==> src/rtl/kv_csa_cpa.sv <==
`default_nettype none
// ============================================================================
//  Module   : kv_csa_cpa
//  Purpose  : Two-stage pipelined carry-propagate adder. Resolves the
//             redundant sum/carry pair from the 3:2 carry-save stage of the
//             f16 MAC datapath into one binary result for the normalisation
//             and rounding logic downstream.
//
//             Stage 1 adds the low half and registers its carry-out.
//             Stage 2 adds the high half plus that carry.
//             No single cycle holds a full-width carry chain.
//
//  Ports    : core_clk    - clock, rising edge
//             core_reset  - synchronous active-high reset
//             in_valid    - input pair present
//             in_ready    - input pair accepted this cycle
//             in_sum      - CSA sum vector, bit i has weight 2^i
//             in_cout     - CSA carry vector, bit i has weight 2^(i+1)
//             in_cin      - carry-in at weight 2^0
//             out_valid   - result present
//             out_ready   - consumer accepts the result
//             out_res     - resolved result, CSA_WIDTH+1 bits
//             out_zero    - out_res == 0
//
//  Params   : CSA_WIDTH   - vector width; must be even and >= 4
//
//  Revision : 1.0 - initial release
// ============================================================================
module kv_csa_cpa #(
    parameter int CSA_WIDTH = 32
) (
    input  logic                 core_clk,
    input  logic                 core_reset,
    input  logic                 in_valid,
    output logic                 in_ready,
    input  logic [CSA_WIDTH-1:0] in_sum,
    input  logic [CSA_WIDTH-1:0] in_cout,
    input  logic                 in_cin,
    output logic                 out_valid,
    input  logic                 out_ready,
    output logic [CSA_WIDTH:0]   out_res,
    output logic                 out_zero
);

    // The low half covers result bits [c_lo_w-1:0]. The high half covers
    // bits [CSA_WIDTH:c_lo_w], which includes the extra top bit.
    localparam int c_lo_w = CSA_WIDTH / 2;
    localparam int c_hi_w = CSA_WIDTH + 1 - c_lo_w;

    // ------------------------------------------------------------------
    // State
    // ------------------------------------------------------------------
    logic                 r_s1_valid;
    logic [c_lo_w-1:0]    r_s1_lo;
    logic                 r_s1_c;
    logic [c_hi_w-1:0]    r_s1_a;
    logic [c_hi_w-1:0]    r_s1_b;

    logic                 r_out_valid;
    logic [CSA_WIDTH:0]   r_out_res;
    logic                 r_out_zero;

    // ------------------------------------------------------------------
    // Handshake
    // ------------------------------------------------------------------
    logic                 w_in_fire;
    logic                 w_s2_load;
    logic                 w_out_fire;

    // The output register can take a new value when it is empty, or when
    // its current value leaves in this same cycle.
    assign w_out_fire = r_out_valid & out_ready;
    assign w_s2_load  = r_s1_valid & (~r_out_valid | out_ready);

    // Stage 1 can accept when it is empty, or when it drains into stage 2
    // in this same cycle. This path is combinational from out_ready because
    // there is no skid buffer.
    assign in_ready   = ~r_s1_valid | w_s2_load;
    assign w_in_fire  = in_valid & in_ready;

    // ------------------------------------------------------------------
    // Stage 1 datapath: low-half addition
    // ------------------------------------------------------------------
    // Carry vector bit i has weight 2^(i+1). Its low c_lo_w-1 bits
    // therefore sit one position up in the low half. in_cout[c_lo_w-1]
    // has weight 2^c_lo_w, so it belongs to the high half.
    logic [c_lo_w:0]      w_lo_sum;
    logic [c_hi_w-1:0]    w_hi_a;
    logic [c_hi_w-1:0]    w_hi_b;

    assign w_lo_sum = {1'b0, in_sum[c_lo_w-1:0]}
                    + {1'b0, in_cout[c_lo_w-2:0], 1'b0}
                    + {{c_lo_w{1'b0}}, in_cin};

    assign w_hi_a   = {1'b0, in_sum[CSA_WIDTH-1:c_lo_w]};
    assign w_hi_b   = in_cout[CSA_WIDTH-1:c_lo_w-1];

    // ------------------------------------------------------------------
    // Stage 2 datapath: high-half addition with the registered carry
    // ------------------------------------------------------------------
    // Any carry out of the top bit is discarded, so the result wraps
    // modulo 2^(CSA_WIDTH+1).
    logic [c_hi_w-1:0]    w_hi_sum;
    logic [CSA_WIDTH:0]   w_res_next;

    assign w_hi_sum   = r_s1_a + r_s1_b + {{(c_hi_w-1){1'b0}}, r_s1_c};
    assign w_res_next = {w_hi_sum, r_s1_lo};

    // ------------------------------------------------------------------
    // Stage 1 registers
    // ------------------------------------------------------------------
    always_ff @(posedge core_clk) begin
        if (core_reset) begin
            r_s1_valid <= 1'b0;
            r_s1_lo    <= '0;
            r_s1_c     <= 1'b0;
            r_s1_a     <= '0;
            r_s1_b     <= '0;
        end else begin
            if (w_in_fire) begin
                r_s1_lo <= w_lo_sum[c_lo_w-1:0];
                r_s1_c  <= w_lo_sum[c_lo_w];
                r_s1_a  <= w_hi_a;
                r_s1_b  <= w_hi_b;
            end

            if (w_in_fire) begin
                r_s1_valid <= 1'b1;
            end else if (w_s2_load) begin
                r_s1_valid <= 1'b0;
            end
        end
    end

    // ------------------------------------------------------------------
    // Output register
    // ------------------------------------------------------------------
    // out_zero is computed from the value being loaded. This keeps the zero
    // flag and the result consistent and keeps the compare off the output.
    always_ff @(posedge core_clk) begin
        if (core_reset) begin
            r_out_valid <= 1'b0;
            r_out_res   <= '0;
            r_out_zero  <= 1'b1;
        end else begin
            if (w_s2_load) begin
                r_out_res  <= w_res_next;
                r_out_zero <= (w_res_next == '0);
            end

            if (w_s2_load) begin
                r_out_valid <= 1'b1;
            end else if (w_out_fire) begin
                r_out_valid <= 1'b0;
            end
        end
    end

    assign out_valid = r_out_valid;
    assign out_res   = r_out_res;
    assign out_zero  = r_out_zero;

endmodule
`default_nettype wire

==> config.mk <==
export PLATFORM = asap7
export DESIGN_NAME = kv_csa_cpa
export DESIGN_NICKNAME = d
export VERILOG_FILES = /design/src/rtl/kv_csa_cpa.sv
export SDC_FILE = /design/constraint.sdc
export NUM_CORES = 1
export LEC_CHECK = 0
export ABC_AREA = 1
export BUFFER_PORTS_ARGS = -buffer_cell BUFx4_ASAP7_75t_R
export CAP_MARGIN = 15
export CORE_MARGIN = 2
export CORE_UTILIZATION = 50
export CORNER = TC
export CTS_BUF_LIST = BUFx4_ASAP7_75t_R BUFx8_ASAP7_75t_R BUFx16f_ASAP7_75t_R
export DETAILED_ROUTE_END_ITERATION = 6
export PLACE_DENSITY = 0.77
export SLEW_MARGIN = 10
export SYNTH_ARGS = -nofsm -noshare
export SYNTH_HDL_FRONTEND = slang
export SYNTH_SLANG_ARGS = --single-unit
==> constraint.sdc <==
# times in ps, capacitances in fF
create_clock -name core_clk -period 390 [get_ports core_clk]
set_clock_uncertainty 5 [all_clocks]
set_input_delay 58.5 -clock core_clk [delete_from_list [all_inputs] [get_ports core_clk]]
set_output_delay 58.5 -clock core_clk [all_outputs]
set_load 0.5 [all_outputs]
* Word-level counts from Yosys, hierarchy flattened
Index checks and enable logic that the tools add are counted.
** Storage, ports and cells
- Flip-flop bits (word level) :: 86
- Latch bits :: 0
- Bits in writable memories :: 0
- Bits in read-only memories :: 0
- Bits of input ports :: 69
- Output and inout bits :: 36
- Word-level logic and storage cells :: 26
- Memories :: 0
** Cells by class
- Add/subtract/negate cells :: 4
- $mul :: 0
- Divide/modulo/power cells :: 0
- Magnitude comparators :: 0
- Equal/unequal tests :: 0
- Shifts and indexed selects :: 0
- Mux-type cells :: 4
- Bitwise logic cells :: 7
- Reductions and logical operators :: 3
** Operator list (count)
- 17-bit by 1-bit adder with 17-bit output :: 2
- 33-bit zero test :: 1
- 16-bit by 16-bit adder with 17-bit output :: 1
- 16-bit by 17-bit adder with 17-bit output :: 1
- 1-bit two-way mux :: 4
- 2-bit nonzero test :: 2
- 1-bit bitwise AND :: 3
- 1-bit NOT :: 2
- 1-bit OR :: 2

* Longest topological paths before layout
Gate-level depths: netlist of run 1.
- Word-level depth :: 6
- Gate-level depth with buffers :: 15
- Mapped depth without buffers :: 15

* Least setup slack after synthesis of run 1
Ideal clock, no wire load.
- Path kind :: register -> register
- Start point :: reg r_s1_c
- End point :: reg r_out_res[30] (netlist: out_res[30])
- Setup time :: 20.1 ps
- Data arrival time :: 354.9 ps
- Required time :: 364.9 ps
- Slack :: 10.0 ps
- Cell stages (with the launch flop) :: 15
- Clock period less this slack :: 380.0 ps
- Cell sequence :: DFFHQNx1 > INVx1 > FAx1 > INVx1 > FAx1 > INVx5 > NAND2x1 > NAND2x1 > NAND2x1 > OAI21x1 > AO21x2 > NAND2x2 > AO21x2 > AO21x1 > AND3x2
** Between the ends
- Word-level cells in the longest chain between the ends :: 1
** Ends and longest elaborated chain
- start, declared :: line 55 : logic r_s1_c;
- start signal, assigned :: line 122 : r_s1_c <= w_lo_sum[c_lo_w];
- 17-bit by 1-bit adder with 17-bit output :: line 106 : assign w_hi_sum = r_s1_a + r_s1_b + {{(c_hi_w-1){1'b0}}, r_s1_c};
- end signal, assigned :: line 147 : r_out_res <= w_res_next;
- end, declared :: line 60 : logic [CSA_WIDTH:0] r_out_res;
No other way between the ends.
A chain may end at the register's enable or synchronous reset.

* Worst setup path in the final report of run 1
- Start point :: reg r_s1_a[0]
- End point :: reg r_out_res[30] (netlist: out_res[30])
** Between the ends
- Word-level cells in the longest chain between the ends :: 2
** Ends and longest elaborated chain
- start, declared :: line 56 : logic [c_hi_w-1:0] r_s1_a;
- start signal, assigned :: line 123 : r_s1_a <= w_hi_a;
- 16-bit by 17-bit adder with 17-bit output :: line 106
- 17-bit by 1-bit adder with 17-bit output :: line 106
No other way between the ends.

==> results.cfg, run 1 <==
[cts]
cts_tree = done
clk_pin_slew_ps = 27
clk_latency_ps = 65
cts_root_buffer = BUFx4
cts_hold_buf = 0
cts.sink_count = 86
clock_path_buffers = 2
h-tree-depth = 3
cts_buffers = 9

[die]
core.rowCount = 45
die_h_um = 16.4
start_util_pct = 51.2
io_pins = 105
die_area_um2 = 268
dieWidth_um = 16.4
core-area_um2 = 150

[synthesis]
ys_types = 34
synthSimpleGateAreaFrac_pct = 18.0
synth_top_area_share_pct = 32.7
synth.area.top_cells = DFFHQNx1, AOI21x1, AO21x1
synth_fp_nets = 684
syn_inst = 612
synth_top_area_cell = DFFHQNx1
synth_comb_area_leader = compound AO/OA/AOI/OAI gates
ys_seq_area_share_pct = 32.7
synth-compound-area-share_pct = 29.5
yosysWarnings = 1
syn_area_um2 = 76.6
synth_fa_ha_area_share_pct = 1.48
synthXorXnorAreaFrac_pct = 10.9
avgSynthCellArea_um2 = 0.125
synth_seq_cells = 86

[power_and_ir_drop]
power.leakage_uw = 0.0789
power_density_mw_per_mm2 = 7470
ir_worst_vdd_mv = 2.45
power_uw = 682

[drt]
wl_um = 1460
via_per_inst = 6.49
drtIter0Drc = 94
routedWlPerCell_um = 1.80
drc = 0
vias = 5257
postRouteAntennaNets = 0
drt_pass1_iterations = 3

[setup_path]
end_kind = register
path_class = register to register
path_buf_inv = 3
max_stage_delay_ps = 59
setup.worst_path.start_class = register
worstPathMaxFanout = 3
path_cells = INVx2, FAx1, INVx1, FAx1, INVx5, NAND2x2, NAND2x1, NAND2x1, OAI21x1, AO21x2, NAND2x2, AO21x2, AO21x1, AND3x2
crit_arrival_ps = 429
cp_slowest_cell = DFFHQNx1
worstPathRequired_ps = 438
cp_top_family = compound AO/OA/AOI/OAI gates

[timing]
rsz0062_at_grt = yes
period_needed_ps = 381
fin_crit_sh_pct = 97.7
tightestPinTransition_ps = 116
finalHoldViolations = 0
setup_violations = 0
maxSlewHeadroom_pct = 63.9
fin_setup_tns_ps = 0
finalMaxSlewViolations = 0
fmax_ghz = 2.62

[grt]
track_usage_pct = 6.61
grt_pass1_wl_um = 2340
grt_pass1_vias = 4915
grt_max_degree = 52
grt.overflow.total = 0

[placed_design]
portBuffers = 104
dp_hpwl_um = 1200
place_congestion = 0.569

[final_layout]
antenna_cells = 0
nNetsFinal = 787
area_growth_pct = 19.2
drive_gt1_share_pct = 42.1
final_util_pct = 61.1

[hold_path]
worstHoldPathType = input pin to register

[job]
cap_viol_max_count = 0

[run_status]
status = finished clean
[area by class of cell]
class                   instances  area, µm²
fillers                       849       58.2
well taps                      90       2.62
inverters                      85       3.92
multi-input cells             416       45.9
repair buffers                117       11.9
clock inverters                 6      0.714
flip-flops and latches         86       25.1
clock buffers                  10       1.24
[per-stage QoR]
step | hold slack [ps] | cells | instance area, µm² | setup slack, ps
6_report | 16.6 | 810 | 91.4 | 8.86
2_1_floorplan | 49.6 | 612 | 76.6 | 9.99
4_1_cts | 15.5 | 806 | 90.9 | 8.61
3_5_place_dp | 52.4 | 790 | 88.9 | 8.79
3_3_place_gp | 51.9 | 790 | 88.9 | 15.8
5_1_grt | 11.8 | 810 | 91.4 | -4.55
[routing by layer]
metal | track usage [%] | wire [µm]
M7 | 0 | 0
M6 | 0 | 0
M5 | 2.88 | 90
M4 | 2.62 | 140
M3 | 10.9 | 586
M2 | 16.3 | 639
[cell usage after synthesis (all sizes together)]
cell type  count
AOI21         60
NOR3           4
NOR2          36
OR2            2
BUF           25
OA21          49
NAND3          7
XNOR2         18
AO211          1
OAI21         14
AO221          1
FA             3
OA211         23
AND3           3
NAND2         53
DFFHQN        86
AO21          67
AND2          36
XOR2          33
MAJ            4
INV           85
OR3            2
[registers in the layout, indices dropped and copies added, names as in the netlist]
name and flops:
r_s1_b 17, r_s1_lo 16, out_zero 1, r_s1_valid 1, r_s1_a 16, out_valid 1, out_res 33, r_s1_c 1
[cell usage in the layout, fill, tap and decap left out, types with 4 or more instances in the layout]
master / synthesis / layout
BUFx4: 0 / 113
DFFHQNx1: 86 / 86
INVx1: 81 / 79
AO21x1: 65 / 65
AOI21x1: 60 / 60
NAND2x1: 52 / 51
OA21x2: 49 / 49
NOR2x1: 34 / 34
AND2x2: 33 / 33
XOR2x2: 29 / 29
OA211x2: 23 / 23
OAI21x1: 14 / 14
XNOR2x2: 12 / 12
BUFx3: 0 / 11
INVx2: 1 / 6
XNOR2x1: 6 / 6
NAND3x1: 6 / 6
XOR2x1: 4 / 4
MAJx2: 4 / 4
NOR3x1: 4 / 4
[worst reg2reg max path: stages (launching register included)]
cell	delay, ps
DFFHQNx1	59
INVx2	14
FAx1	31
INVx1	21
FAx1	43
INVx5	16
NAND2x2	13
NAND2x1	12
NAND2x1	19
OAI21x1	18
AO21x2	33
NAND2x2	16
AO21x2	25
AO21x1	19
AND3x2	26
[logic make-up after synthesis]
| family | after synthesis |
|---|---|
| AOI/OAI and AO/OA | 215 |
| buffers and inverters | 110 |
| and+or+nand+nor | 143 |
| adders and majority gates | 7 |
| xor gates and xnor gates | 51 |
| DFF | 86 |
[path summary, 6_finish.rpt]
path,start,end,slack [ps],depth (start not counted)
hold / removal,in_cout[31],r_s1_b[16],17,2
setup / recovery,r_s1_a[0],out_res[30],9,14
hold reg to reg,r_s1_lo[2],out_res[2],50,1
setup reg to reg,r_s1_a[0],out_res[30],9,14
[repair_timing]
action,4_1_cts,5_1_grt
resized for setup,0,2
setup endpoints to repair,0,1
setup buffers,0,4
[report_power, final]
| group | internal [µW] | total [µW] | switching, µW | leakage (µW) |
|---|---|---|---|---|
| Clock | 66.2 | 161 | 94.6 | 0.00215 |
| Combinational | 114 | 218 | 104 | 0.0573 |
| Sequential | 284 | 304 | 19.1 | 0.0195 |
Note: power is estimated with default switching activity, not from simulation.
==> inputs of run 2 (changes only) <==
Settings changed: CELL_PAD_IN_SITES_DETAIL_PLACEMENT set to 1, CELL_PAD_IN_SITES_GLOBAL_PLACEMENT set to 2, CORE_UTILIZATION 50 to 33, PLACE_DENSITY 0.77 to not set, PLACE_DENSITY_LB_ADDON set to 0.1.
==> results.cfg, run 2 (synthesis gave the netlist of run 1 again) <==
[run_status]
status = finished clean

[cts]
clk_pin_slew_ps = 27
cts_tree = done
cts_buffers = 9
clock_path_buffers = 2
h-tree-depth = 3
cts_root_buffer = BUFx4
cts_hold_buf = 0
clk_latency_ps = 67
cts.sink_count = 86

[hold_path]
worstHoldPathType = input pin to register

[drt]
postRouteAntennaNets = 0
drt_pass1_iterations = 4
drtIter0Drc = 57
drc = 0
via_per_inst = 6.29
wl_m2_um = 855
m3_length_um = 616
wl_um = 1700
dr_wl_m4_um = 153
routedWlPerCell_um = 2.05
vias = 5216

[setup_path]
path_cells = INVx1, FAx1, INVx1, FAx1, INVx5, NAND2x2, NAND2x1, NAND2x1, OAI21x1, AO21x2, NAND2x2, AO21x2, AO21x1, AND3x2
setup.worst_path.start_class = register
cp_slowest_cell = DFFHQNx1
crit_arrival_ps = 427
worstPathMaxFanout = 3
worstPathRequired_ps = 438
path_class = register to register
max_stage_delay_ps = 53
end_kind = register
path_buf_inv = 3
cp_top_family = compound AO/OA/AOI/OAI gates

[power_and_ir_drop]
power_density_mw_per_mm2 = 7800
power_uw = 717
power.leakage_uw = 0.0792
ir_worst_vdd_mv = 1.78

[final_layout]
final_util_pct = 40.8
final_cell_area_um2 = 92.0
fin_cells = 829
antenna_cells = 0
layout.cells.most_common_list = BUFx4, DFFHQNx1, INVx1
final.fill_count = 1412
drive_gt1_share_pct = 42.0
layout_commonest_cell = BUFx4
nNetsFinal = 786
area_growth_pct = 20.0
largest_reg_flops = 33

[timing]
finalHoldViolations = 0
hold_slack_ps = 15.2
setup_violations = 0
period_needed_ps = 378
tightestPinTransition_ps = 138
fin_crit_sh_pct = 97.0
maxSlewHeadroom_pct = 56.8
fmax_ghz = 2.64
rsz0062_at_grt = yes
finalMaxSlewViolations = 0

[die]
start_util_pct = 34.0
io_pins = 105
dieWidth_um = 19.2
die_area_um2 = 370
core-area_um2 = 225
die_h_um = 19.2
core.rowCount = 55

[grt]
track_usage_pct = 5.69
grt.overflow.total = 0
grt_pass1_wl_um = 2700
grt_pass1_vias = 5098
grt_max_degree = 50

[job]
cap_viol_max_count = 0

[placed_design]
dpl_cell_area_um2 = 89.4
dp_hpwl_um = 1390
placedCellCount = 809
place_congestion = 0.534
portBuffers = 104
[run 2: changes by cell type in the layout (fill, tap and decap cells not counted), sizes merged]
cell     delta
CKINVDC     -1
BUF         +3
INV         -3
[run 2: metrics by stage]
stage                     TNS (ps)  setup WS, ps
after floorplan                  0          9.99
after global placement           0          12.3
after detailed placement         0          5.19
after CTS                        0          5.57
after global routing         -3.47         -1.80
final                            0          11.9
[run 2: what timing repair did]
item                                    4_1_cts  5_1_grt
endpoints found under the setup margin        0        2
resized for setup                             0        2
setup buffers                                 0        4
[run 2: metal layers]
layer  vias up  share of wire, %  global-route usage, %
M1        2173                 -                      -
M5           0               4.6                   1.84
M3         197                36                   8.36
M2        2782                50                   15.3
M6           0                 0                      0
M4          64               9.0                   2.86
M7           -                 0                      0
[run 2: cell type report]
class / count / area (µm²) / share of cell area (%)
clock buffers: 14 / 2.01 / 2.19
well taps: 110 / 3.21 / 3.49
clock inverters: 2 / 0.190 / 0.206
flip-flops and latches: 86 / 25.1 / 27.3
inverters: 85 / 3.92 / 4.26
repair buffers: 116 / 11.7 / 12.7
multi-input cells: 416 / 45.9 / 49.9
[run 2: worst paths after layout]
path	start	end	slack [ps]	cells past startpoint
worst min-delay path	in_sum[21]	r_s1_a[5]	15	2
worst max-delay path	r_s1_a[0]	out_res[30]	12	14
worst min register to register	r_s1_lo[8]	out_res[8]	46	1
worst max register to register	r_s1_a[0]	out_res[30]	12	14
[run 2: power breakdown]
group / total (µW) / leakage, µW / internal, µW / switching (µW)
clock: 194 / 0.00292 / 101 / 93.7
combinational: 219 / 0.0568 / 114 / 105
sequential: 303 / 0.0195 / 284 / 19.0
total: 717 / 0.0792 / 499 / 218
[run 2: worst reg2reg max path, stage delays in order, from the launching register on]
cell,delay (ps)
DFFHQNx1,53
INVx1,17
FAx1,34
INVx1,21
FAx1,43
INVx5,16
NAND2x2,15
NAND2x1,11
NAND2x1,19
OAI21x1,17
AO21x2,34
NAND2x2,15
AO21x2,23
AO21x1,18
AND3x2,26
==> inputs of run 3 (changes only) <==
Settings changed: GPL_TIMING_DRIVEN set to 0, MAX_ROUTING_LAYER set to M5, PLACE_DENSITY_LB_ADDON 0.1 to 0.08.
==> results.cfg, run 3 (synthesis gave the netlist of run 1 again) <==
[setup_path]
end_kind = register
setup.worst_path.start_class = register
max_stage_delay_ps = 66
worstPathRequired_ps = 448
crit_arrival_ps = 438
path_class = register to register
cpMostUsedCell = NOR3x1
worstPathMaxFanout = 2
cp_slowest_cell = FAx1
path_cells = INVx2, FAx1, INVx1, FAx1, INVx1, NOR2x1, NAND3x1, NOR3x1, NAND2x1, NOR3x1, NAND3x1, NOR3x1, NAND3x2, OAI21x1

[timing]
fin_crit_sh_pct = 97.5
fmax_ghz = 2.63
tightestPinTransition_ps = 97.1
period_needed_ps = 380
maxSlewHeadroom_pct = 69.7
rsz0062_at_grt = yes
finalHoldViolations = 0
setup_violations = 0
fin_setup_tns_ps = 0
finalMaxSlewViolations = 0
fin_ws_ps = 9.88

[die]
dieWidth_um = 19.2
die_area_um2 = 370
io_pins = 105
core.rowCount = 55
core-area_um2 = 225
die_h_um = 19.2
start_util_pct = 34.0

[final_layout]
layout.cells.most_common_list = BUFx4, DFFHQNx1, INVx1
antenna_cells = 0
final.fill_count = 1446
nNetsFinal = 805
area_growth_pct = 20.9
drive_gt1_share_pct = 43.1
largest_reg_flops = 33
layout_commonest_cell = BUFx4

[cts]
cts_buffers = 9
clk_pin_slew_ps = 27
cts_tree = done
clock_path_buffers = 2
h-tree-depth = 3
cts_root_buffer = BUFx4
clk_latency_ps = 65
cts_hold_buf = 0
cts.sink_count = 86

[power_and_ir_drop]
power.leakage_uw = 0.0794
power_density_mw_per_mm2 = 7430
ir_worst_vdd_mv = 2.33

[drt]
via_per_inst = 6.23
drc = 0
drtIter0Drc = 86
vias = 5276
wl_um = 1770
routedWlPerCell_um = 2.09
drt_pass1_iterations = 3
postRouteAntennaNets = 0

[grt]
grt.overflow.total = 0
grt_pass1_wl_um = 2770
grt_max_degree = 15
m3_usage_pct = 9.37
track_usage_pct = 7.62
busiest_layer = M2
grt_pass1_vias = 5317
use_m2_pct = 15.1
use_m4_pct = 2.94

[placed_design]
portBuffers = 104
place_congestion = 0.608
dp_slack_ps = -10.0
dp_hpwl_um = 1530

[job]
cap_viol_max_count = 0

[hold_path]
worstHoldPathType = input pin to register

[run_status]
status = finished clean
## run 3: cell types whose count changed in the layout (fill, tap and decap cells not counted), moves of 2 or more
cell,delta
INVx5,+2
BUFx8,-2
BUFx3,-6
BUFx2,+25
## run 3: cell type report
cell class	instances	area, µm²	area share [%]
well taps	110	3.21	3.46
clock inverters	4	0.350	0.377
repair buffers	110	11.1	12.0
plain buffers	25	1.82	1.97
multi-input cells	416	45.9	49.5
inverters	85	3.91	4.22
flip-flops and latches	86	25.1	27.1
clock buffers	11	1.34	1.45
## run 3: what timing repair did
item	in CTS	in global routing
pin swaps	2	11
gates resized for setup	0	1
setup endpoints to repair	2	2
setup buffers	1	5
## run 3: critical path: cells and delay by family (launching register included)
family	cells	cell delay (ps)
adders and majority gates	2	95
buffers and inverters	3	53
DFF	1	61
AOI/OAI and AO/OA	1	11
and+or+nand+nor	8	151
## run 3: final timing paths
kind | cells past startpoint | to | slack [ps] | startpoint
max | 14 | out_zero | 10 | r_s1_c
min | 2 | r_s1_b[16] | 16 | in_cout[31]
max reg2reg | 14 | out_zero | 10 | r_s1_c
min reg2reg | 1 | out_res[5] | 51 | r_s1_lo[5]
## run 3: routing by layer
metal / vias up / part of all wire, % / routed length [µm]
M4: 52 / 9.0 / 159
M3: 187 / 38 / 679
M7: - / 0 / 0
M6: 0 / 0 / 0
M5: 0 / 3.7 / 66
M2: 2826 / 49 / 868
M1: 2211 / - / -
## run 3: where the power goes
part           leakage (µW)  total, µW  switching [µW]  internal [µW]
clock               0.00211        162            93.6           68.8
combinational        0.0579        223             107            116
sequential           0.0195        304            19.1            284
## run 3: per-stage QoR
stage,utilization [%],power (µW),std cells,cell area [µm²],hold WS [ps]
after floorplan,-,480,612,76.6,49.6
after global placement,40.1,536,826,90.5,51.7
after detailed placement,40.1,538,826,90.5,53.6
after CTS,40.9,693,842,92.2,13.5
after global routing,41.1,714,847,92.7,10.6
final,41.1,689,847,92.7,15.7
